## src/rtl/fft_pkg.sv

```systemverilog
// -----------------------------------------------------------------------------
// fft_pkg
// Definitions shared by the 32-point FFT pipeline stages and their controllers.
//   - Sample widths: IW for samples entering a stage, OW for the stage output
//     and its feedback delay line.
//   - Controller phase encodings, which must agree with the stage controller.
//   - Trivial twiddle codes n for exp(-j*2*pi*n/4).
// No ports: this is a package.
// -----------------------------------------------------------------------------
package fft_pkg;

    // Sample widths per real/imaginary component. The delay line and the
    // output carry one extra bit so the butterfly sum and difference are exact.
    localparam int IW = 15;
    localparam int OW = IW + 1;

    // Controller phase. Shared with the stage-4 controller, so the encoding
    // is fixed.
    localparam logic [1:0] IDLE    = 2'b00;
    localparam logic [1:0] FIRST   = 2'b01;
    localparam logic [1:0] SECOND  = 2'b10;
    localparam logic [1:0] WAITING = 2'b11;

    // Twiddle codes: ZERO -> 1, ONE -> -j, TWO -> -1, THREE -> +j.
    localparam logic [1:0] ZERO  = 2'b00;
    localparam logic [1:0] ONE   = 2'b01;
    localparam logic [1:0] TWO   = 2'b10;
    localparam logic [1:0] THREE = 2'b11;

endpackage

```

## src/rtl/tw4_rot.sv

```systemverilog
// -----------------------------------------------------------------------------
// tw4_rot
// Purely combinational multiply of a complex sample by one of the trivial
// twiddles 1, -j, -1 and +j. Only swaps and negations are needed, so no
// multiplier is inferred.
// Ports:
//   wn           in  2   twiddle code (ZERO..THREE from fft_pkg)
//   in_r, in_i   in  OW  complex operand, signed
//   out_r, out_i out OW  rotated result, signed
// The caller guarantees that the operand is never the most negative OW-bit
// value, so the negations cannot overflow.
// -----------------------------------------------------------------------------
module tw4_rot #(
    parameter int OW = fft_pkg::OW
) (
    input  logic [1:0]           wn,
    input  logic signed [OW-1:0] in_r,
    input  logic signed [OW-1:0] in_i,
    output logic signed [OW-1:0] out_r,
    output logic signed [OW-1:0] out_i
);

    import fft_pkg::*;

    // (r + j i) times 1, -j, -1 or +j:
    //   -j gives ( i, -r), -1 gives (-r, -i), +j gives (-i,  r).
    always_comb begin
        out_r = in_r;
        out_i = in_i;
        case (wn)
            ONE: begin
                out_r = in_i;
                out_i = -in_r;
            end
            TWO: begin
                out_r = -in_r;
                out_i = -in_i;
            end
            THREE: begin
                out_r = -in_i;
                out_i = in_r;
            end
            default: begin
                out_r = in_r;
                out_i = in_i;
            end
        endcase
    end

endmodule

```

## src/rtl/bf4_sdf.sv

```systemverilog
// -----------------------------------------------------------------------------
// bf4_sdf
// Radix-2 single-delay-feedback butterfly for the 4th stage of the 32-point
// FFT pipeline. It follows the stage-4 controller, which supplies the phase,
// the twiddle code and the sample already aligned with each other.
//
// Per block of 8 samples x0..x7 the controller runs:
//   WAITING x4 : x0..x3 are loaded into the feedback line
//   FIRST   x4 : output x(k) + x(k+4); the line stores x(k) - x(k+4)
//   SECOND  x4 : output (x(k) - x(k+4)) * W(k); the line stores the incoming
//                sample, which is x0..x3 of the next block when blocks run
//                back to back
// IDLE freezes the line and clears the output register.
//
// Ports:
//   clk                    in  1   rising-edge clock
//   rst                    in  1   asynchronous active-high reset
//   valid_i                in  1   controller block-valid flag
//   state                  in  2   controller phase (IDLE/FIRST/SECOND/WAITING)
//   WN                     in  2   twiddle code used during SECOND
//   data_in_r, data_in_i   in  IW  input sample, signed
//   valid_o                out 1   output sample valid
//   data_out_r, data_out_i out OW  butterfly result, signed
//   idx_o                  out 3   position of the output within its block
// All outputs are registered; latency is one cycle.
// -----------------------------------------------------------------------------
module bf4_sdf #(
    parameter int IW    = fft_pkg::IW,
    parameter int OW    = fft_pkg::OW,
    parameter int DEPTH = 4
) (
    input  logic                 clk,
    input  logic                 rst,
    input  logic                 valid_i,
    input  logic [1:0]           state,
    input  logic [1:0]           WN,
    input  logic signed [IW-1:0] data_in_r,
    input  logic signed [IW-1:0] data_in_i,
    output logic                 valid_o,
    output logic signed [OW-1:0] data_out_r,
    output logic signed [OW-1:0] data_out_i,
    output logic [2:0]           idx_o
);

    import fft_pkg::*;

    // Feedback delay line; entry 0 is the head (oldest sample).
    logic signed [OW-1:0] dl_r [DEPTH];
    logic signed [OW-1:0] dl_i [DEPTH];

    logic signed [OW-1:0] a_r;
    logic signed [OW-1:0] a_i;
    logic signed [OW-1:0] head_r;
    logic signed [OW-1:0] head_i;
    logic signed [OW-1:0] sum_r;
    logic signed [OW-1:0] sum_i;
    logic signed [OW-1:0] diff_r;
    logic signed [OW-1:0] diff_i;
    logic signed [OW-1:0] rot_r;
    logic signed [OW-1:0] rot_i;

    logic signed [OW-1:0] tail_r;
    logic signed [OW-1:0] tail_i;
    logic signed [OW-1:0] out_next_r;
    logic signed [OW-1:0] out_next_i;
    logic                 valid_next;
    logic                 shift_en;

    // Sign-extend the input to the delay-line width so the sum and difference
    // with the head are exact.
    assign a_r = {{(OW-IW){data_in_r[IW-1]}}, data_in_r};
    assign a_i = {{(OW-IW){data_in_i[IW-1]}}, data_in_i};

    assign head_r = dl_r[0];
    assign head_i = dl_i[0];

    assign sum_r  = head_r + a_r;
    assign sum_i  = head_i + a_i;
    assign diff_r = head_r - a_r;
    assign diff_i = head_i - a_i;

    // The head only reaches the rotator during SECOND, when it holds a
    // difference of two IW-bit samples, so it is never the most negative
    // OW-bit value.
    tw4_rot #(
        .OW    (OW)
    ) u_rot (
        .wn    (WN),
        .in_r  (head_r),
        .in_i  (head_i),
        .out_r (rot_r),
        .out_i (rot_i)
    );

    // Phase decode: choose what enters the tail of the line and what the
    // output register captures. WAITING and SECOND both load the raw sample;
    // only FIRST feeds back the difference. WN is ignored outside SECOND.
    always_comb begin
        tail_r     = a_r;
        tail_i     = a_i;
        out_next_r = '0;
        out_next_i = '0;
        valid_next = 1'b0;
        case (state)
            FIRST: begin
                tail_r     = diff_r;
                tail_i     = diff_i;
                out_next_r = sum_r;
                out_next_i = sum_i;
                valid_next = valid_i;
            end
            SECOND: begin
                out_next_r = rot_r;
                out_next_i = rot_i;
                valid_next = valid_i;
            end
            default: begin
                out_next_r = '0;
                out_next_i = '0;
                valid_next = 1'b0;
            end
        endcase
    end

    // The line advances on every non-IDLE cycle, whether or not the
    // controller flags the block valid, so it stays in step with the phase.
    assign shift_en = (state != IDLE);

    // Feedback delay line: shift towards the head and insert at the tail.
    always_ff @(posedge clk or posedge rst) begin
        if (rst) begin
            for (int k = 0; k < DEPTH; k++) begin
                dl_r[k] <= '0;
                dl_i[k] <= '0;
            end
        end else if (shift_en) begin
            for (int k = 0; k < DEPTH - 1; k++) begin
                dl_r[k] <= dl_r[k + 1];
                dl_i[k] <= dl_i[k + 1];
            end
            dl_r[DEPTH - 1] <= tail_r;
            dl_i[DEPTH - 1] <= tail_i;
        end
    end

    // Output register. The index counts consecutive valid outputs and wraps
    // naturally at 8; any invalid cycle restarts it at 0, so a block that
    // follows a gap always begins at index 0.
    always_ff @(posedge clk or posedge rst) begin
        if (rst) begin
            valid_o    <= 1'b0;
            data_out_r <= '0;
            data_out_i <= '0;
            idx_o      <= 3'd0;
        end else begin
            valid_o    <= valid_next;
            data_out_r <= out_next_r;
            data_out_i <= out_next_i;
            if (valid_next && valid_o) begin
                idx_o <= idx_o + 3'd1;
            end else begin
                idx_o <= 3'd0;
            end
        end
    end

endmodule

```

## config.mk

```make
export PLATFORM = ihp-sg13g2
export DESIGN_NAME = bf4_sdf
export DESIGN_NICKNAME = d
export VERILOG_FILES = /design/src/rtl/fft_pkg.sv /design/src/rtl/tw4_rot.sv /design/src/rtl/bf4_sdf.sv
export SDC_FILE = /design/constraint.sdc
export NUM_CORES = 1
export LEC_CHECK = 0
export ABC_AREA = 1
export BUFFER_PORTS_ARGS = -buffer_cell sg13g2_buf_4
export CAP_MARGIN = 10
export CORE_UTILIZATION = 60
export CTS_CLUSTER_DIAMETER = 60
export CTS_CLUSTER_SIZE = 8
export DETAILED_ROUTE_END_ITERATION = 6
export GPL_TIMING_DRIVEN = 0
export PLACE_DENSITY_LB_ADDON = 0.1
export RECOVER_POWER = 100
export SLEW_MARGIN = 20
export SYNTH_ARGS = -nofsm -noshare
export SYNTH_HDL_FRONTEND = slang
export SYNTH_SLANG_ARGS = --single-unit
export TNS_END_PERCENT = 20
```

## constraint.sdc

```tcl
create_clock -name clk -period 5.32 [get_ports clk]
set_input_delay 1.596 -clock clk [delete_from_list [all_inputs] [get_ports clk]]
set_output_delay 1.596 -clock clk [all_outputs]
set_load 0.1 [all_outputs]
```

# Yosys cells after proc, flatten, opt, wreduce, memory -nomap -nowiden
# Index checks and enable logic that the tools add are counted.
# W data, S select, Z words.
# op_classes
eq_ne	5
reduce_logical	3
n_mux	8
addsub	7
# ops
op	n
$pmux W16 S3	2
$pmux W16 S2	2
$add A16 B15 Y16	2
$mux W16	2
$neg A16 Y16	2
$sub A16 B15 Y16	2
$eq A2 B2 Y1 const B	3
$eq A2 B1 Y1 const B	2
$add A3 B1 Y3 const B	1
$mux W3	1
$reduce_bool A2 Y1	1
$reduce_or A2 Y1	1
$logic_and A1 B1 Y1	1
$mux W1	1
# totals
ff_bits	164
output_inout_bits	36

# Longest topological paths before layout
# Gate-level depths: netlist of run 1.
# logic_depth
word_depth	5
mapped_depth	28
ltp_nobuf	28

# Cells and area by module
# A second synthesis of run 1 with hierarchy kept.
# hier_totals
hier_cells	1121
area_unflattened_um2	16872.8
# by_module_without_submodules
module	seq_area_each_um2	cells_each	area_per_inst_um2	n_inst
bf4_sdf	8034.2	922	14964.2	1
tw4_rot	0.0	199	1908.6	1

# Worst setup path after synthesis of run 1
# No wires, ideal clock.
# synth_path
path_type	input to register
startpoint	input port data_in_r[0]
endpoint	register data_out_r[15]
arrival_time_ps	3088
setup_slack_ps	2116
n_path_buf	0
stages	23
setup_time_ps	117
cell_sequence	nand2_1 > nand2b_2 > o21ai_1 > nand2b_2 > o21ai_1 > nand2_2 > nand2_2 > nand2_2 > nand2b_2 > nand3_1 > nand2b_2 > nand3_1 > nand2b_2 > nand3_1 > nand2b_2 > nand2_2 > o21ai_1 > nand2_2 > nand2b_2 > nand2_1 > nand2_1 > nand3_1 > nand2_1
# synth_between
elab_chain_len	2
# synth_rtl
element	line_no	text
from (decl)	bf4_sdf.sv:37	input logic signed [IW-1:0] data_in_r,
$add A16 B15 Y16	bf4_sdf.sv:77	assign sum_r = head_r + a_r;
$pmux W16 S2	bf4_sdf.sv:104	case (state)
named net out_next_r[15]	bf4_sdf.sv:64	logic signed [OW-1:0] out_next_r;
to (signal assigned)	bf4_sdf.sv:157	data_out_r <= out_next_r;
to (decl)	bf4_sdf.sv:40	output logic signed [OW-1:0] data_out_r,
# The timed path passes the listed nets, and every way through them passes these cells.
# A chain may end at the register's enable or synchronous reset.

# Worst setup path in the final report of run 1
# Same ends and word-level chain as after synthesis.

==> results.yml, run 1 <==
power:
  p_total_mw: 4.22
  peakVddDrop_mv: 6.15
  swShare_pct: 25.6
  net-switching-power_mw: 1.08
  sequentialPowerShare_pct: 47.5
  clkPwrFrac_pct: 31.0
  p_leak_nw: 643
  internal_power_mw: 3.14
  power.density_mw_per_mm2: 213
  p_comb_share_pct: 21.5
yosys:
  synth_top_cell_area_share_pct: 46.8
  ys_warn_count: 1
  ys_ff_latch: 164
  seq_area_frac_synth_pct: 46.8
  synth_fp_nets: 1172
  synthTopCellsByArea: "dfrbpq_1 47%, nand2_1 8.1%, mux2_1 7.2%"
  avgSynthCellArea_um2: 15.1
  synth_top_cell_by_area: "dfrbpq_1"
  synth_area_mm2: 0.0172
  synthCells: 1135
  ys_types: 28
global_routing:
  grt_pass1_vias: 8414
  grt_max_degree: 17
  antenna_found_initial: 0
  overflow: 0
  grt_pass1_wl_mm: 59.1
  grt_util_all_layers_pct: 12.6
route:
  ant_nets: 0
  drc_errors: 0
  wl_mm: 38.9
  vias: 8443
  drt_first_pass_iters: 5
  drtIter0Drc: 553
  vias_per_cell: 6.36
  routedWlPerCell_um: 29.3
sta:
  period_needed_ps: 3490
  tightest_slew_ps: 434
  slew_headroom_pct: 82.7
  holdWs_ps: 278
  fmax_mhz: 286
  report.final.slew_viol_count: 0
  drv_fanout: 1
  rsz0062_at_grt: "false"
  period_share_pct: 65.6
  hold_viol: 0
  setup-violations-final: 0
  setup-tns-final_ps: 0
  finClkSkew_ps: 10.2
die:
  ios: 73
  initial_core_util_pct: 61.2
  num_rows: 44
  dieArea_mm2: 0.0417
  taps: 0
  fp.dieW_um: 204
  design.core.area_mm2: 0.0280
  die_h_um: 204
clock_tree:
  cts_resized: 0
  cts_tree: "done"
  cts-root-buf: "buf_8"
  ctsHoldBuffers: 0
  cts.path.max_buffers: 3
  clk_latency_ps: 380
  cts_num_sinks: 164
  postCtsSetupBuffers: 0
  h-tree-depth: 5
  cts.clk_slew.worst_paths_ps: 30
  numCtsBuffers: 49
finish:
  nets: 1363
  fillCellCount: 1344
  area_growth_pct: 15.4
  drive_gt1_share_pct: 12.4
  postLayoutCellArea_mm2: 0.0198
  antennaDiodeCount: 0
place:
  gp_congestion: 0.475
  hpwl_mm: 30.4
  portBuffers: 68
  dpl_cell_area_mm2: 0.0187
min_path:
  min_path_cells: 1
  min_path_type: "reg2reg"
worst_setup_path:
  reg2reg_depth: 26
  cp_max_fo: 4
  cp.arrival_ps: 3740
  path_class: "in2reg"
  start_kind: "input port"
  crit_path_end_kind: "register"
  cp.required_ps: 5570
outcome:
  violations: "max-fanout violations"
  status: "complete, but fails checks"
job:
  drv_cap: 0
Yosys cell counts, drive strengths merged:
cell type,count
buf,73
a21oi,72
nand2,241
nand2b,44
o21ai,90
a221oi,3
nand4,2
nor3,4
nor2b,3
xor2,11
and2,2
a22oi,55
inv,109
nor2,109
dfrbpq,164
and3,2
nand3,52
xnor2,31
mux2,68
final cells by class:
| cell class | instances | area, um^2 | area share (%) |
|---|---|---|---|
| multi-input combinational | 789 | 7740 | 39.1 |
| clock inverter | 4 | 21.8 | 0.110 |
| timing repair buffer | 140 | 1230 | 6.23 |
| sequential | 164 | 8030 | 40.6 |
| buffer | 73 | 662 | 3.35 |
| clock buffer | 49 | 1500 | 7.60 |
| inverter | 109 | 601 | 3.03 |
worst max-delay path, cell delays in order:
cell	delay [ps]
buf_1	110
nand2_1	120
nand2b_2	140
o21ai_1	80
nand2b_2	80
o21ai_1	70
nand2_1	110
nand2_1	80
nand2_1	80
nand2b_2	50
nand3_1	120
nand2b_2	60
nand3_1	130
nand2b_2	60
nand3_1	120
nand2b_2	50
nand2_1	100
o21ai_1	230
nand2_2	80
nand2b_2	40
nand2_1	50
nand2_1	40
nand3_1	70
nand2_1	60
layout by cell type, fill, tap and decap left out, drive strengths merged:
master         n
and2           2
a22oi         55
o21ai         90
xor2          11
dlygate4sd2    1
nand3         52
nand2        241
nor3           4
and3           2
nor2b          3
buf          261
xnor2         31
nand4          2
nand2b        44
dfrbpq       164
nor2         109
a21oi         72
inv          113
mux2          68
a221oi         3
per-stage QoR:
| step | util (%) | instances | setup WS [ps] |
|---|---|---|---|
| finish | 70.6 | 1328 | 1830 |
| floorplan | - | 1135 | 726 |
| global route | 70.6 | 1328 | 1600 |
| CTS | 72.1 | 1328 | 2060 |
| global placement | 64.8 | 1203 | -336 |
| detailed placement | 66.6 | 1275 | 1700 |
layer usage:
metal	global-route usage, %	routed length [um]
Metal2	30.2	18800
Metal3	20.9	18200
Metal4	0.182	1900
Metal5	0	0
power by group through the flow:
| stage | combinational [mW] | sequential [mW] | clock, mW |
|---|---|---|---|
| after CTS | 0.941 | 2.01 | 1.31 |
| after global routing | 0.983 | 2.02 | 1.36 |
| after floorplan | 0.556 | 2.16 | 0 |
| after detailed placement | 0.930 | 2.02 | 0 |
| final | 0.907 | 2.00 | 1.30 |
| after global placement | 0.896 | 2.03 | 0 |
flip-flops by register name (all words and copies together), names as in the netlist:
name,count
valid_o,1
dl_i,48
dl_r,48
data_out_r,16
head_i,16
data_out_i,16
idx_o,3
head_r,16
path summary, 6_finish.rpt:
kind | from | endpoint | slack, ps
hold reg to reg | idx_o[0] | idx_o[0] | 280
setup reg to reg | head_r[1] | dl_r[13] | 2900
hold / removal | idx_o[0] | idx_o[0] | 280
setup / recovery | data_in_r[0] | data_out_r[15] | 1830
min in group asynchronous | rst | head_r[12] | 1850
max in group asynchronous | rst | data_out_i[0] | 2610
logic make-up after synthesis:
group | share of synthesized area, %
simple gates | 22.6
compound gates | 12.3
buf+inv | 7.52
flops | 46.8
mux | 7.19
xor+xnor | 3.55
No activity file was read; power rests on OpenSTA's default activity.
==> run 2: changes to the inputs <==
--- a/config.mk
+++ b/config.mk
@@ -5,7 +5,7 @@
 export SDC_FILE = /design/constraint.sdc
 export NUM_CORES = 1
 export LEC_CHECK = 0
-export ABC_AREA = 1
+export ABC_AREA = 0
 export BUFFER_PORTS_ARGS = -buffer_cell sg13g2_buf_4
 export CAP_MARGIN = 10
 export CORE_UTILIZATION = 60
==> constraint.sdc (replaced) <==
create_clock -name clk -period 3.41 [get_ports clk]
set_input_delay 1.023 -clock clk [delete_from_list [all_inputs] [get_ports clk]]
set_output_delay 1.023 -clock clk [all_outputs]
set_load 0.1 [all_outputs]
==> run 2 against run 1 <==
  * The flow still finishes with violations (max-fanout violations)
  * Routed wire length rose by 14%
  * Utilization fell by 0.55 points
  * Clock-buffer cell count did not move
  * Largest cell class is now multi-input combinational cells
==> results.yml, run 2 <==
outcome:
  status: "complete, but fails checks"
  violations: "max-fanout violations"
yosys:
  synthTopCellsByArea: "dfrbpq_1 42%, mux2_1 10%, xnor2_1 7.2%"
  avgSynthCellArea_um2: 15.9
  synthCells: 1193
  seq_area_frac_synth_pct: 42.4
  ys_ff_latch: 164
  yosysMostFrequentCell: "dfrbpq_1"
  ys.flop_type: "dfrbpq_1"
  synth_commonest_cells: "164 x dfrbpq_1, 142 x o21ai_1, 119 x nand2_1, 105 x mux2_1, 94 x xnor2_1"
  ys_warn_count: 1
  ys_types: 38
  synth_top_cell_area_share_pct: 42.4
  synth_area_mm2: 0.0189
  synth_top_cell_by_area: "dfrbpq_1"
  synth_fp_nets: 1230
global_routing:
  grt_pass1_wl_mm: 67.2
  overflow: 0
  busiest_layer: "Metal2"
  grt_util_all_layers_pct: 13.2
  antenna_found_initial: 0
  metal3_usage_pct: 22.8
  grt_use_metal2_pct: 30.1
  grt_pass1_vias: 9310
  use_metal4_pct: 0.489
  grt_max_degree: 17
clock_tree:
  cts.clk_slew.worst_paths_ps: 30
  cts.path.max_buffers: 3
  postCtsSetupBuffers: 0
  ctsHoldBuffers: 0
  h-tree-depth: 5
  cts_num_sinks: 164
  cts_tree: "done"
  cts-root-buf: "buf_8"
  cts_resized: 0
  clk_latency_ps: 390
  numCtsBuffers: 49
finish:
  final_common_cell: "buf_1"
  nets: 1435
  fillCellCount: 1481
  stdcell_count: 1400
  antennaDiodeCount: 0
  area_growth_pct: 14.0
  reg.largest.list: "dl_i (48), dl_r (48)"
  drive_gt1_share_pct: 7.14
  final_cell_mix: "225 x buf_1, 164 x dfrbpq_1, 142 x o21ai_1"
route:
  dr_wl_metal4_mm: 2.48
  ant_nets: 0
  vias: 9308
  drtIter0Drc: 615
  drt_first_pass_iters: 5
  wl_metal3_mm: 21.5
  routedWlPerCell_um: 31.8
  wirelength_metal2_mm: 20.3
  drc_errors: 0
  vias_per_cell: 6.65
  wl_mm: 44.5
place:
  portBuffers: 48
  gp_congestion: 0.484
  hpwl_mm: 35.3
  dp.cells: 1347
  dpl_worst_slack_ps: 225
power:
  p_leak_nw: 716
  p_total_mw: 7.81
  peakVddDrop_mv: 6.66
  power.density_mw_per_mm2: 362
die:
  initial_core_util_pct: 61.5
  die_h_um: 213
  dieArea_mm2: 0.0452
  ios: 73
  fp.dieW_um: 213
  design.core.area_mm2: 0.0308
  taps: 0
  num_rows: 46
worst_setup_path:
  r2r_start: "head_i[0]"
  cp.required_ps: 3640
  reg2reg_depth: 16
  crit_family: "compound AO/OA/AOI/OAI gates"
  critPathBufInv: 3
  cp_max_fo: 6
  start_kind: "input port"
  crit_path_end_kind: "register"
  path_class: "in2reg"
  r2r-end: "data_out_i[15]"
  cp_cell_sequence: "buf_1, nor2b_1, a21o_1, buf_1, a221oi_1, o21ai_1, a21o_1, buf_1, nand4_1, and4_1, nor3_2, o21ai_1, mux2_1, o21ai_1, a22oi_1"
  critPathMaxStageDelay_ps: 240
  cpMaxStageDelayCell: "o21ai_1"
  r2r_setup_slack_ps: 690
  cp.arrival_ps: 3260
sta:
  period_share_pct: 89.0
  setup-violations-final: 0
  rsz0062_at_grt: "false"
  finClkSkew_ps: 27.2
  hold_viol: 0
  slew_headroom_pct: 82.7
  period_needed_ps: 3030
  setup-tns-final_ps: 0
  holdWs_ps: 288
  tightest_slew_ps: 434
  fmax_mhz: 330
  drv_fanout: 1
  worst_slack_ps: 376
  report.final.slew_viol_count: 0
min_path:
  hold_end: "dl_r[29]"
  min_path_type: "reg2reg"
  min_from: "dl_r[29]"
  min_path_cells: 2
job:
  drv_cap: 0
==> run 2: changes by cell type after synthesis, sizes merged, moves of 14 or more <==
cell    delta
a22oi     -22
and2      +19
nand2    -121
or2       +14
buf       +41
nor2      -33
xnor2     +63
nand2b    -18
inv       -54
mux2      +37
nor3      +17
o21ai     +52
a21oi     -17
==> run 2: how the worst max path moves through the flow <==
| stage | slack (ps) | startpoint | to | depth (start not counted) |
|---|---|---|---|---|
| 2_1_floorplan | 630 | data_in_i[1] | dl_i[15] | 15 |
| 3_3_place_gp | 160 | rst | dl_i[41] | 2 |
| 3_5_place_dp | 220 | data_in_i[0] | data_out_i[15] | 15 |
| 4_1_cts | 590 | data_in_i[0] | data_out_i[15] | 15 |
| 5_1_grt | 210 | data_in_i[0] | dl_i[15] | 15 |
| 6_report | 380 | data_in_i[0] | dl_i[15] | 15 |
==> run 2: metal layers <==
layer | vias up | part of all wire (%)
Metal5 | - | 0.60
Metal4 | 21 | 5.6
Metal3 | 392 | 48
Metal2 | 4304 | 46
Metal1 | 4591 | -
==> run 2: kinds of logic after synthesis <==
group / count (synthesis) / synth area share [%]
mux: 107 / 10.5
flops: 164 / 42.4
compound gates: 253 / 13.0
buf+inv: 169 / 7.68
simple gates: 382 / 17.4
xor+xnor: 118 / 9.04
==> run 2: worst register-to-register path: cells and delay by family, from the launching register on <==
kind	cells	stage delay, ps
simple gates	5	910
compound gates	6	870
buf+inv	4	500
flops	1	180
xor+xnor	1	110
==> run 2: layout make-up <==
| type | count | area (um^2) | share of cell area (%) |
|---|---|---|---|
| plain buffers | 114 | 1100 | 5.09 |
| clock inverters | 4 | 21.8 | 0.101 |
| multi-input cells | 860 | 9440 | 43.7 |
| flip-flops and latches | 164 | 8030 | 37.2 |
| inverters | 55 | 299 | 1.39 |
| clock buffers | 49 | 1500 | 6.97 |
| repair buffers | 154 | 1190 | 5.51 |
==> run 2: where the power goes <==
part | switching, mW | internal [mW]
Sequential | 0.142 | 3.21
Combinational | 1.49 | 0.924
Clock | 0.653 | 1.40
Total | 2.29 | 5.53
==> run 2: through the flow <==
| stage | cell area [um^2] | util [%] |
|---|---|---|
| final | 21600 | 70.1 |
| after global routing | 21600 | 70.1 |
| after CTS | 21900 | 71.2 |
| after detailed placement | 20400 | 66.3 |
| after global placement | 19600 | 63.8 |
| after floorplan | 18900 | - |
